===== config.mk =====
export PLATFORM = asap7
export DESIGN_NAME = mod_exp_engine
export DESIGN_NICKNAME = d
export VERILOG_FILES = /design/src/rtl/mod_exp_engine.sv
export SDC_FILE = /design/constraint.sdc
export NUM_CORES = 1
export LEC_CHECK = 0
export BUFFER_PORTS_ARGS = -buffer_cell BUFx2_ASAP7_75t_R
export CAP_MARGIN = 20
export CORE_MARGIN = 1.5
export CORE_UTILIZATION = 64
export CORNER = BC
export CTS_BUF_LIST = BUFx4_ASAP7_75t_R
export CTS_CLUSTER_DIAMETER = 8
export CTS_CLUSTER_SIZE = 12
export DETAILED_ROUTE_END_ITERATION = 10
export PLACE_DENSITY_LB_ADDON = 0.15
export SLEW_MARGIN = 20
export SYNTH_ARGS = -nofsm -noshare
export SYNTH_HDL_FRONTEND = slang
export SYNTH_SLANG_ARGS = --single-unit

===== constraint.sdc =====
# times in ps, capacitances in fF
create_clock -name clk_in -period 830 [get_ports clk_in]
set_input_delay 166 -clock clk_in [delete_from_list [all_inputs] [get_ports clk_in]]
set_output_delay 166 -clock clk_in [all_outputs]
set_load 2 [all_outputs]

===== src/rtl/mod_exp_engine.sv =====
// -----------------------------------------------------------------------------
// mod_exp_engine
//   Computes value_in ^ exponent_in mod modulus_in with a right-to-left
//   square-and-multiply loop built around one shared bit-serial interleaved
//   modular multiplier.
//
// Ports
//   clk_in       clock
//   rst_in       synchronous active-high reset
//   ready_in     start request, sampled only while busy_out=0
//   abort_in     cancel the running operation (ignored while idle)
//   value_in     base, any value (reduced internally)
//   modulus_in   modulus m
//   exponent_in  exponent e
//   value_out    result (< m), held until the next completion
//   busy_out     operation in progress
//   valid_out    one-cycle completion pulse
//   error_out    qualifies valid_out: modulus was zero
//   state_out    current FSM state (debug)
//
// Handshake: a request is accepted on the rising edge where ready_in=1 and
// busy_out=0; operands are latched on that edge. busy_out stays high until
// the edge that raises valid_out for exactly one cycle, so a new request can
// be presented in the same cycle valid_out is high.
// -----------------------------------------------------------------------------
module mod_exp_engine #(
    parameter int WIDTH     = 16,
    parameter int EXP_WIDTH = 16
) (
    input  logic                 clk_in,
    input  logic                 rst_in,
    input  logic                 ready_in,
    input  logic                 abort_in,
    input  logic [WIDTH-1:0]     value_in,
    input  logic [WIDTH-1:0]     modulus_in,
    input  logic [EXP_WIDTH-1:0] exponent_in,
    output logic [WIDTH-1:0]     value_out,
    output logic                 busy_out,
    output logic                 valid_out,
    output logic                 error_out,
    output logic [2:0]           state_out
);

    localparam logic [2:0] S_IDLE   = 3'd0;
    localparam logic [2:0] S_REDUCE = 3'd1;
    localparam logic [2:0] S_CHECK  = 3'd2;
    localparam logic [2:0] S_MUL_R  = 3'd3;
    localparam logic [2:0] S_SQR    = 3'd4;
    localparam logic [2:0] S_DONE   = 3'd5;

    localparam int              CW       = $clog2(WIDTH + 1);
    localparam logic [CW-1:0]   CNT_LAST = CW'(WIDTH);

    logic [2:0]           state;
    logic [WIDTH-1:0]     mod_q;
    logic [WIDTH-1:0]     one_q;
    logic [WIDTH-1:0]     r_q;
    logic [WIDTH-1:0]     b_q;
    logic [WIDTH-1:0]     v_q;
    logic [EXP_WIDTH-1:0] e_q;
    logic                 err_q;

    // Multiplier datapath: cnt==0 is the load cycle, cnt=1..WIDTH are steps.
    logic [CW-1:0]        cnt;
    logic [WIDTH-1:0]     acc;
    logic [WIDTH-1:0]     mul_a;
    logic [WIDTH-1:0]     mul_b;   // shifted left each step; MSB is current bit

    logic [WIDTH+1:0]     mod_ext;
    logic [WIDTH+1:0]     dbl;
    logic [WIDTH+1:0]     dbl_red;
    logic [WIDTH+1:0]     sum;
    logic [WIDTH-1:0]     acc_next;
    logic                 mul_state;
    logic                 mul_last;

    // One interleaved step: acc stays < m, so 2*acc < 2m and
    // (2*acc mod m) + a < 2m; both fit in WIDTH+2 bits for any m.
    always_comb begin
        mod_ext  = {2'b00, mod_q};
        dbl      = {1'b0, acc, 1'b0};
        dbl_red  = (dbl >= mod_ext) ? (dbl - mod_ext) : dbl;
        sum      = mul_b[WIDTH-1] ? (dbl_red + {2'b00, mul_a}) : dbl_red;
        acc_next = (sum >= mod_ext) ? WIDTH'(sum - mod_ext) : WIDTH'(sum);
    end

    assign mul_state = (state == S_REDUCE) || (state == S_MUL_R) || (state == S_SQR);
    assign mul_last  = (cnt == CNT_LAST);
    assign state_out = state;

    always_ff @(posedge clk_in) begin
        if (rst_in) begin
            state     <= S_IDLE;
            mod_q     <= '0;
            one_q     <= '0;
            r_q       <= '0;
            b_q       <= '0;
            v_q       <= '0;
            e_q       <= '0;
            err_q     <= 1'b0;
            cnt       <= '0;
            acc       <= '0;
            mul_a     <= '0;
            mul_b     <= '0;
            value_out <= '0;
            busy_out  <= 1'b0;
            valid_out <= 1'b0;
            error_out <= 1'b0;
        end else begin
            valid_out <= 1'b0;
            error_out <= 1'b0;
            if (busy_out && abort_in) begin
                // Abort wins over everything, including a pending DONE.
                state    <= S_IDLE;
                busy_out <= 1'b0;
                cnt      <= '0;
            end else begin
                case (state)
                    S_IDLE: begin
                        if (ready_in) begin
                            mod_q    <= modulus_in;
                            v_q      <= value_in;
                            e_q      <= exponent_in;
                            one_q    <= (modulus_in == WIDTH'(1)) ? '0 : WIDTH'(1);
                            r_q      <= (modulus_in == WIDTH'(1)) ? '0 : WIDTH'(1);
                            busy_out <= 1'b1;
                            cnt      <= '0;
                            // Zero modulus takes one CHECK cycle on the way
                            // to DONE so its latency is a fixed 2 cycles.
                            err_q    <= (modulus_in == '0);
                            state    <= (modulus_in == '0) ? S_CHECK : S_REDUCE;
                        end
                    end
                    S_CHECK: begin
                        if (err_q || (e_q == '0)) begin
                            state <= S_DONE;
                        end else if (e_q[0]) begin
                            state <= S_MUL_R;
                        end else begin
                            state <= S_SQR;
                        end
                    end
                    S_DONE: begin
                        value_out <= err_q ? '0 : r_q;
                        error_out <= err_q;
                        valid_out <= 1'b1;
                        busy_out  <= 1'b0;
                        state     <= S_IDLE;
                    end
                    default: begin
                        if (mul_state) begin
                            if (cnt == '0) begin
                                acc <= '0;
                                cnt <= CW'(1);
                                case (state)
                                    S_REDUCE: begin
                                        mul_a <= one_q;
                                        mul_b <= v_q;
                                    end
                                    S_MUL_R: begin
                                        mul_a <= r_q;
                                        mul_b <= b_q;
                                    end
                                    default: begin
                                        mul_a <= b_q;
                                        mul_b <= b_q;
                                    end
                                endcase
                            end else begin
                                acc   <= acc_next;
                                mul_b <= {mul_b[WIDTH-2:0], 1'b0};
                                cnt   <= cnt + CW'(1);
                                if (mul_last) begin
                                    cnt <= '0;
                                    case (state)
                                        S_REDUCE: begin
                                            b_q   <= acc_next;
                                            state <= S_CHECK;
                                        end
                                        S_MUL_R: begin
                                            r_q   <= acc_next;
                                            // Last exponent bit: skip the
                                            // useless final squaring.
                                            state <= ((e_q >> 1) == '0) ? S_DONE : S_SQR;
                                        end
                                        default: begin
                                            b_q   <= acc_next;
                                            e_q   <= e_q >> 1;
                                            state <= S_CHECK;
                                        end
                                    endcase
                                end
                            end
                        end else begin
                            state <= S_IDLE;
                        end
                    end
                endcase
            end
        end
    end

endmodule


==> key figures, run 1 <==
Worst setup path
  – Critical Path Start Type: register
  – CP endpoint kind: register
  – Critical Path RT: 880 ps
  – Cell family with most CP delay: compound AO/OA/AOI/OAI gates
  – Critical path's slowest cell: DFFHQNx1
  – Cell depth of the worst setup path: 26
  – R2R depth: 26
  – Crit-path max FO: 21
  – CP most frequent cell: OA21x2
  – Slowest stage delay, CP: 57 ps
  – Crit path arrival time: 771 ps
  – Classification of the worst setup path: register to register
  – Critical path buffers and inverters: 3

Floorplanning
  – Horiz. Die Dim: 20.67 µm
  – Io pins: 74
  – Die H: 20.67 µm
  – Starting density of the core: 65.66%
  – CORE AREA: 304.2 µm²
  – Die area: 427.1 µm²
  – Core Rows: 64

Synth
  – Sequential-to-total area share from yosys stat: 22.92%
  – Post-synthesis cell count: 1597
  – Ys async rst share: 0%
  – Largest family of logic cells by synthesized area: compound AO/OA/AOI/OAI gates
  – Yosys cell types: 55
  – Post-Syn Nets: 1653
  – XOR/XNOR Fraction of Synth Area: 5.416%
  – Adder-cell area share of the yosys netlist: 2.182%
  – Simple-gate area share of the yosys netlist: 27.78%
  – Dominant synthesized flop cell: DFFHQNx1
  – Post-synthesis compound-gate area fraction: 34.69%
  – Syn_area_per_cell: 0.1251 µm²
  – Synthesized flop and latch total: 157
  – Syn Std Cell Area: 199.7 µm²
  – Yosys warning count: 1

Global routing
  – Pin count of the biggest net entering global routing: 62
  – Vias in the first global route: 14090
  – Total Routing Usage GR: 13.75%
  – First-pass GRT wire length: 7626 µm
  – Remaining Overflow, GRT: 0

Timing
  – Worst-margin pin slew: 224.7 ps
  – F_max: 1.387 GHz
  – Slew HR: 29.78%
  – Final hold violation count: 0
  – RSZ-0062 raised after global routing: false
  – Final setup fails: 0
  – Slew Limit Fails: 0
  – Tmin final: 720.9 ps
  – Crit share post-route: 86.85%
  – Setup ws final: 109.1 ps
  – Setup TNS: 0 ps
  – Clock skew: 5.229 ps

Cells and area
  – Final #Nets: 1636
  – N_diodes: 0
  – Most frequent cells in the layout: 157 x DFFHQNx1, 131 x AO21x1, 121 x NAND2x1
  – Layout area overhead: 2.350%
  – Multi-input gate area: 140.0 µm²
  – Commonest non-fill, non-tap cell in the layout: DFFHQNx1
  – Share of cells above drive strength 1: 33.46%
  – # fillers: 1703
  – Reg area: 45.78 µm²

Detailed routing
  – WL/cell: 2.947 µm
  – Starting DRT DRC Count: 426
  – Routed WL: 5071 µm
  – DR vias: 16300
  – Post-DR vias/cell: 9.472
  – First-pass DRT Iterations: 4
  – DRT antenna net count: 0
  – DRC viols: 0

Status
  – Status: completed

Clock network
  – CTS tree: built
  – CTS Root Cell: BUFx4
  – Clock Pin Slew Worst Setup and Hold Paths: 22 ps
  – Postcts setup bufs: 0
  – PostCTS Resize Cnt: 0
  – Clk sinks: 157
  – Clock buffer depth: 2
  – Total CTS buffers: 17
  – Clk Latency, worst-skew pair: 59 ps
  – Hold buffers post-CTS: 0
  – CTS H-tree lvls: 4

Job
  – Max-cap violations: 0

Place
  – PortBufs: 73
  – Place WS: 123.2 ps
  – HPWL after DPL: 3851 µm
  – GP Congestion: 0.6575

Worst hold path
  – Min-Delay Path Depth: 1
  – Worst min path class: register to register
## area by class of cell
| cell class | instances | share of cell area, % |
|---|---|---|
| tap | 128 | 1.826 |
| sequential | 157 | 22.39 |
| clock inverter | 15 | 1.177 |
| multi-input combinational | 1217 | 68.46 |
| inverter | 106 | 2.289 |
| timing repair buffer | 81 | 3.002 |
| clock buffer | 17 | 0.8487 |
## per-stage QoR
stage,area [µm²],cells,util (%),hold WS [ps]
5_1_grt,204.4,1721,67.21,37.60
3_5_place_dp,200.3,1689,65.85,35.42
6_report,204.4,1721,67.21,35.90
2_1_floorplan,199.7,1597,-,34.60
3_3_place_gp,200.1,1688,65.78,35.50
4_1_cts,204.4,1721,67.21,35.98
## worst reg2reg max path, stage delays in order, from the launching register on
cell and delay [ps]:
DFFHQNx1 57, FAx1 37, INVx1 14, MAJx2 24, MAJx2 24, AO21x2 26, NAND2x2 29, AND3x1 43
BUFx3 31, OA21x2 26, OA21x2 17, OR3x1 12, OA21x2 22, FAx1 26, INVx1 16, FAx1 26
OR2x2 26, OR4x1 26, AND4x1 14, MAJx2 22, MAJx2 22, AO22x1 24, NAND2x1 17, OA21x2 47
OA21x2 39, AND5x1 30, AO21x1 14
## metal layers
layer  wire length [µm]  GRT usage [%]  up-vias  part of all wire, %
M2                 1747          31.04     8890                   34
M6                    0              0        0                    0
M7                    0              0        -                    0
M5                  133          2.830        0                  2.6
M3                 2569          29.29     1365                   51
M4                  621          3.175      147                   12
M1                    -              -     5900                    -
## flip-flops by register name, indices dropped and copies added (netlist names)
register	count
mul_a	16
e_q	16
busy_out	1
r_q	16
err_q	1
cnt	5
state_out	3
b_q	16
one_q	1
value_out	16
valid_out	1
mul_b	16
v_q	16
error_out	1
mod_q	16
acc	16
## synth_stat cells, drive strengths merged, types with 14 or more instances
cell type / count / share of area [%]
AND2: 75 / 3.4
AND3: 97 / 4.3
AND4: 41 / 2.1
AO21: 132 / 5.8
AO211: 15 / 1.8
AO22: 14 / 0.93
AO221: 14 / 1.0
AO32: 21 / 1.2
AOI21: 43 / 2.5
AOI211: 67 / 5.9
BUF: 117 / 4.7
DFFHQN: 157 / 23
INV: 106 / 2.3
MAJ: 27 / 1.8
NAND2: 123 / 5.4
NAND3: 17 / 1.4
NOR2: 34 / 1.5
NOR3: 14 / 1.1
OA21: 50 / 2.6
OA211: 106 / 6.2
OAI21: 16 / 0.93
OR2: 35 / 1.6
OR3: 79 / 3.5
OR4: 37 / 1.9
OR5: 16 / 0.93
XNOR2: 56 / 4.5
## path summary, 6_finish.rpt
| kind | endpoint | slack [ps] | from |
|---|---|---|---|
| max | r_q[0]$_SDFFE_PP0P_ | 109 | mod_q[0]$_SDFFE_PP0P_ |
| min | value_out[11]$_SDFFE_PP0P_ | 36 | value_out[11]$_SDFFE_PP0P_ |
| max reg2reg | r_q[0]$_SDFFE_PP0P_ | 109 | mod_q[0]$_SDFFE_PP0P_ |
| min reg2reg | value_out[11]$_SDFFE_PP0P_ | 36 | value_out[11]$_SDFFE_PP0P_ |
## cells by family (layout without fill, tap and decap cells)
group           Yosys count  after routing
compound gates          541            541
flops                   157            157
fa+ha+maj                31             31
xor+xnor                 67             67
simple gates            578            578
buf+inv                 223            219
Power of run 1 is not shown: default switching activity piles up to over one toggle a cycle in this logic, so the estimate is an artifact.
==> inputs of run 2 (changes only) <==
--- a/config.mk
+++ b/config.mk
@@ -7,7 +7,6 @@
 export LEC_CHECK = 0
 export BUFFER_PORTS_ARGS = -buffer_cell BUFx2_ASAP7_75t_R
 export CAP_MARGIN = 20
-export CORE_MARGIN = 1.5
 export CORE_UTILIZATION = 64
 export CORNER = BC
 export CTS_BUF_LIST = BUFx4_ASAP7_75t_R
==> run 2 against run 1 <==
Net effect: non-clock buffer count down 1; worst hold slack better by 0.32 ps; critical path type unchanged; largest cell class unchanged; via count decreased by 0.86%; fmax down 4.6%; highest routed layer is now M6; critical endpoint unchanged; sequential cell count stayed put; worst setup slack worse by 35 ps; first-iteration DRC count grew 33%; critical path depth is 2 higher.
==> key figures, run 2 (synthesis gave the netlist of run 1 again) <==
Timing
  – Final hold slack: 36.22 ps (+0.3180 ps)
  – Tmin final: 755.6 ps (+34.72 ps)
  – RSZ-0062 raised after global routing: false
  – Final setup fails: 0 (unchanged)
  – Setup TNS: 0 ps (unchanged)
  – Slew Limit Fails: 0 (unchanged)
  – Final hold violation count: 0 (unchanged)
  – Worst-margin pin slew: 229.8 ps (+5.123 ps)
  – Slew HR: 28.18% (-1.6 points)
  – F_max: 1.323 GHz (-4.6%)
  – Crit share post-route: 91.04% (+4.2 points)
  – Clock skew: 5.482 ps (+0.2531 ps)

Cells and area
  – Most frequent cells in the layout: 157 x DFFHQNx1, 131 x AO21x1, 121 x NAND2x1
  – Final Util: 66.07% (-1.1 points)
  – Layout area overhead: 2.197%
  – Multi-input gate area: 140.0 µm² (unchanged)
  – N_diodes: 0 (unchanged)
  – # fillers: 1622 (-4.8%)
  – Reg area: 45.78 µm² (unchanged)
  – Share of cells above drive strength 1: 33.42% (-0.042 points)
  – Final #Nets: 1635 (-0.061%)
  – Commonest non-fill, non-tap cell in the layout: DFFHQNx1

Place
  – PortBufs: 73 (unchanged)
  – HPWL after DPL: 3844 µm (-0.17%)
  – GP Congestion: 0.6497 (-1.2%)

Detailed routing
  – Starting DRT DRC Count: 565 (+33%)
  – First-pass DRT Iterations: 4 (unchanged)
  – DR vias: 16160 (-0.86%)
  – Post-DR vias/cell: 9.385 (-0.92%)
  – Routed WL: 5087 µm (+0.32%)
  – DRT antenna net count: 0 (unchanged)
  – DRC viols: 0 (unchanged)
  – WL/cell: 2.954 µm (+0.26%)

Worst setup path
  – Critical Path Start Type: register
  – CP endpoint kind: register
  – Slowest stage delay, CP: 74 ps (+17 ps)
  – Critical Path RT: 881 ps (about the same)
  – R2R depth: 28 (+7.7%)
  – Crit-path max FO: 21 (unchanged)
  – CP most frequent cell: INVx1
  – Critical path's slowest cell: AND3x1
  – Crit path arrival time: 807 ps (+36 ps)
  – Classification of the worst setup path: register to register

Floorplanning
  – Io pins: 74 (unchanged)
  – Starting density of the core: 64.65% (-1.0 points)
  – CORE AREA: 309.0 µm² (+1.6%)
  – Die H: 19.67 µm (-4.8%)
  – Die area: 386.8 µm² (-9.4%)
  – Horiz. Die Dim: 19.67 µm (-4.8%)
  – Core Rows: 65 (+1.6%)

Job
  – Max-cap violations: 0 (unchanged)

Worst hold path
  – Worst min path class: register to register
  – Min-Delay Path Depth: 1 (unchanged)

Clock network
  – Clock Pin Slew Worst Setup and Hold Paths: 22 ps (about the same)
  – Postcts setup bufs: 0 (unchanged)
  – Hold buffers post-CTS: 0 (unchanged)
  – Clk sinks: 157 (unchanged)
  – Clock buffer depth: 2 (unchanged)
  – CTS Root Cell: BUFx4
  – Clk Latency, worst-skew pair: 60 ps (about the same)
  – Total CTS buffers: 17 (unchanged)
  – CTS H-tree lvls: 4 (unchanged)
  – CTS tree: built
  – PostCTS Resize Cnt: 0 (unchanged)

Global routing
  – Remaining Overflow, GRT: 0 (unchanged)
  – Total Routing Usage GR: 15.54% (+1.8 points)
  – Vias in the first global route: 13880 (-1.5%)
  – Pin count of the biggest net entering global routing: 84 (+35%)
  – First-pass GRT wire length: 7598 µm (-0.37%)

Status
  – Status: completed
## run 2: critical path, delay by kind of cell, from the launching register on
kind	cells	cell delay, ps
XOR/XNOR	1	28
flip-flops	1	53
adder cells (fa/ha/maj)	8	186
AND/OR/NAND/NOR	8	244
buffers and inverters	5	67
AO/OA/AOI/OAI	6	153
## run 2: worst paths after layout
kind,startpoint,end,slack [ps]
worst max register to register,acc[0]$_SDFFE_PP0P_,r_q[0]$_SDFFE_PP0P_,74
worst max-delay path,acc[0]$_SDFFE_PP0P_,r_q[0]$_SDFFE_PP0P_,74
worst min-delay path,value_out[11]$_SDFFE_PP0P_,value_out[11]$_SDFFE_PP0P_,36
worst min register to register,value_out[11]$_SDFFE_PP0P_,value_out[11]$_SDFFE_PP0P_,36
## run 2: layout make-up
type	count	area share [%]
flip-flops and latches	157	22.43
multi-input cells	1217	68.57
well taps	130	1.857
clock inverters	15	0.9999
clock buffers	17	0.8499
repair buffers	80	3.007
inverters	106	2.293
## run 2: through the flow
stage	setup slack (ps)	cells	area [µm²]
2_1_floorplan	170.4	1597	199.7
3_3_place_gp	96.43	1689	200.1
3_5_place_dp	88.27	1690	200.4
4_1_cts	88.02	1722	204.1
5_1_grt	62.87	1722	204.1
6_report	74.40	1722	204.1
## run 2: routing by layer
| metal | GRT usage [%] | vias to the layer above | wire length, µm |
|---|---|---|---|
| M1 | - | 5898 | - |
| M4 | 3.407 | 135 | 596 |
| M3 | 32.06 | 1353 | 2540 |
| M6 | 0.1643 | 0 | 5 |
| M2 | 35.67 | 8773 | 1787 |
| M7 | 0.01464 | - | 0 |
| M5 | 3.982 | 2 | 158 |
Power of run 2 is left out for the same reason.
==> inputs of run 3 (changes only) <==
--- a/config.mk
+++ b/config.mk
@@ -7,13 +7,13 @@
 export LEC_CHECK = 0
 export BUFFER_PORTS_ARGS = -buffer_cell BUFx2_ASAP7_75t_R
 export CAP_MARGIN = 20
-export CORE_UTILIZATION = 64
+export CORE_UTILIZATION = 58
 export CORNER = BC
 export CTS_BUF_LIST = BUFx4_ASAP7_75t_R
 export CTS_CLUSTER_DIAMETER = 8
 export CTS_CLUSTER_SIZE = 12
 export DETAILED_ROUTE_END_ITERATION = 10
-export PLACE_DENSITY_LB_ADDON = 0.15
+export PLACE_DENSITY = 0.81
 export SLEW_MARGIN = 20
 export SYNTH_ARGS = -nofsm -noshare
 export SYNTH_HDL_FRONTEND = slang
==> constraint.sdc (replaced) <==
# times in ps, capacitances in fF
create_clock -name clk_in -period 667 [get_ports clk_in]
set_input_delay 133.4 -clock clk_in [delete_from_list [all_inputs] [get_ports clk_in]]
set_output_delay 133.4 -clock clk_in [all_outputs]
set_load 2 [all_outputs]
==> run 3 against run 2 <==
Net effect: global-route usage fell by 1.7 points; non-clock buffer count rose by 36; first-iteration DRC count fell by 9.7%.
==> key figures, run 3 (synthesis gave the netlist of run 1 again) <==
Worst setup path
  – CP endpoint kind: register
  – CP most frequent cell: OA21x2
  – Slowest stage delay, CP: 58 ps (-16 ps)
  – Crit path arrival time: 711 ps (-96 ps)
  – Critical path's slowest cell: DFFHQNx1
  – Critical Path RT: 724 ps (-157 ps)
  – Classification of the worst setup path: register to register
  – Cell family with most CP delay: simple AND/OR/NAND/NOR gates
  – Crit-path max FO: 14 (-33%)
  – Critical path buffers and inverters: 2 (-3)
  – Critical Path Start Type: register

Global routing
  – First-pass GRT wire length: 7580 µm (-0.24%)
  – Remaining Overflow, GRT: 0 (unchanged)
  – Total Routing Usage GR: 13.85% (-1.7 points)
  – Vias in the first global route: 14400 (+3.7%)
  – Pin count of the biggest net entering global routing: 61 (-27%)

Floorplanning
  – Starting density of the core: 58.74% (-5.9 points)
  – Horiz. Die Dim: 20.56 µm (+4.5%)
  – Core Rows: 68 (+4.6%)
  – Io pins: 74 (unchanged)
  – Die H: 20.56 µm (+4.5%)
  – CORE AREA: 340.1 µm² (+10%)
  – Die area: 422.6 µm² (+9.3%)

Detailed routing
  – Post-DR vias/cell: 9.231 (-1.6%)
  – Starting DRT DRC Count: 510 (-9.7%)
  – DRT antenna net count: 0 (unchanged)
  – Routed WL: 5012 µm (-1.5%)
  – DRC viols: 0 (unchanged)
  – DR vias: 16290 (+0.81%)
  – First-pass DRT Iterations: 4 (unchanged)
  – WL/cell: 2.840 µm (-3.9%)

Cells and area
  – Most frequent cells in the layout: 157 x DFFHQNx1, 131 x AO21x1, 121 x NAND2x1
  – Final #Nets: 1672 (+2.3%)
  – Layout area overhead: 3.525%
  – Commonest non-fill, non-tap cell in the layout: DFFHQNx1
  – Share of cells above drive strength 1: 34.99% (+1.6 points)
  – N_diodes: 0 (unchanged)

Timing
  – Final setup fails: 0 (unchanged)
  – Setup TNS: 0 ps (unchanged)
  – Clock skew: 4.398 ps (-1.083 ps)
  – Slew HR: 30.88% (+2.7 points)
  – Crit share post-route: 97.97% (+6.9 points)
  – Slew Limit Fails: 0 (unchanged)
  – Final hold violation count: 0 (unchanged)
  – Tmin final: 653.5 ps (-102.1 ps)
  – F_max: 1.530 GHz (+16%)
  – Worst-margin pin slew: 221.2 ps (-8.651 ps)

Clock network
  – CTS H-tree lvls: 4 (unchanged)
  – Clock Pin Slew Worst Setup and Hold Paths: 20 ps (-3 ps)
  – Clk Latency, worst-skew pair: 58 ps (-2 ps)
  – Clock buffer depth: 2 (unchanged)
  – Postcts setup bufs: 0 (unchanged)
  – Clk sinks: 157 (unchanged)
  – CTS Root Cell: BUFx4
  – CTS tree: built
  – Total CTS buffers: 17 (unchanged)

Worst hold path
  – Worst min path class: register to register

Place
  – HPWL after DPL: 3827 µm (-0.45%)
  – GP Congestion: 0.6402 (-1.5%)
  – PortBufs: 73 (unchanged)

Job
  – Max-cap violations: 0 (unchanged)

Status
  – Status: completed
## run 3: cell types whose count changed in the layout (fill, tap and decap cells not counted), moves of 3 or more
cell,change
BUFx3,+37
INVx5,-3
INVx2,+6
INVx6,-3
## run 3: worst reg2reg max path: stages, from the launching register on
cell and delay, ps:
DFFHQNx1 58, XNOR2x2 32, AND2x2 20, AND3x2 25, AND3x1 27, NAND2x2 8, BUFx3 24, AND3x1 22
OR3x1 31, OA21x2 21, OR3x1 21, OA21x2 19, FAx1 29, INVx1 15, FAx1 32, OR2x2 24
AO221x1 19, AND4x1 23, MAJx2 22, MAJx2 21, AO22x1 22, NAND2x1 15, OA21x2 35, AND2x2 33
OR4x1 28, OA211x2 26
## run 3: layer usage
metal / GRT usage, % / wire [µm] / up-vias
M7: 0 / 0 / -
M6: 0 / 0 / 0
M5: 3.018 / 132 / 0
M4: 4.189 / 714 / 147
M3: 28.27 / 2471 / 1397
M2: 31.72 / 1694 / 8774
M1: - / - / 5974
## run 3: what timing repair did
| action | CTS | global route |
|---|---|---|
| endpoints found under the setup margin | 0 | 40 |
| endpoints found under the hold margin | 0 | 0 |
| hold buffers | 0 | 0 |
| gates resized for setup | 0 | 1 |
## run 3: cell type report
class                   count  area (µm²)
well taps                 136       3.966
flip-flops and latches    157       45.78
repair buffers            116       9.142
inverters                 106       4.680
fillers                  1733       133.3
clock inverters            15       1.400
multi-input cells        1218       140.1
clock buffers              17       1.735
## run 3: metrics by stage
step | instance area, µm² | hold slack (ps) | worst slack [ps] | instances | util, %
floorplan | 199.7 | 34.60 | 7.353 | 1597 | -
global placement | 203.5 | 35.66 | 12.31 | 1732 | 59.85
detailed placement | 203.5 | 35.55 | 4.054 | 1732 | 59.85
CTS | 206.7 | 36.25 | 4.428 | 1764 | 60.77
global route | 206.8 | 37.70 | -0.02076 | 1765 | 60.81
finish | 206.8 | 36.14 | 13.51 | 1765 | 60.81
## run 3: worst paths after layout
| kind | to | slack [ps] | startpoint | cells after the start |
|---|---|---|---|---|
| max | b_q[14]$_SDFFE_PP0P_ | 14 | mod_q[9]$_SDFFE_PP0P_ | 25 |
| min | value_out[11]$_SDFFE_PP0P_ | 36 | value_out[11]$_SDFFE_PP0P_ | 1 |
| max reg2reg | b_q[14]$_SDFFE_PP0P_ | 14 | mod_q[9]$_SDFFE_PP0P_ | 25 |
| min reg2reg | value_out[11]$_SDFFE_PP0P_ | 36 | value_out[11]$_SDFFE_PP0P_ | 1 |
Power of run 3 is left out for the same reason.
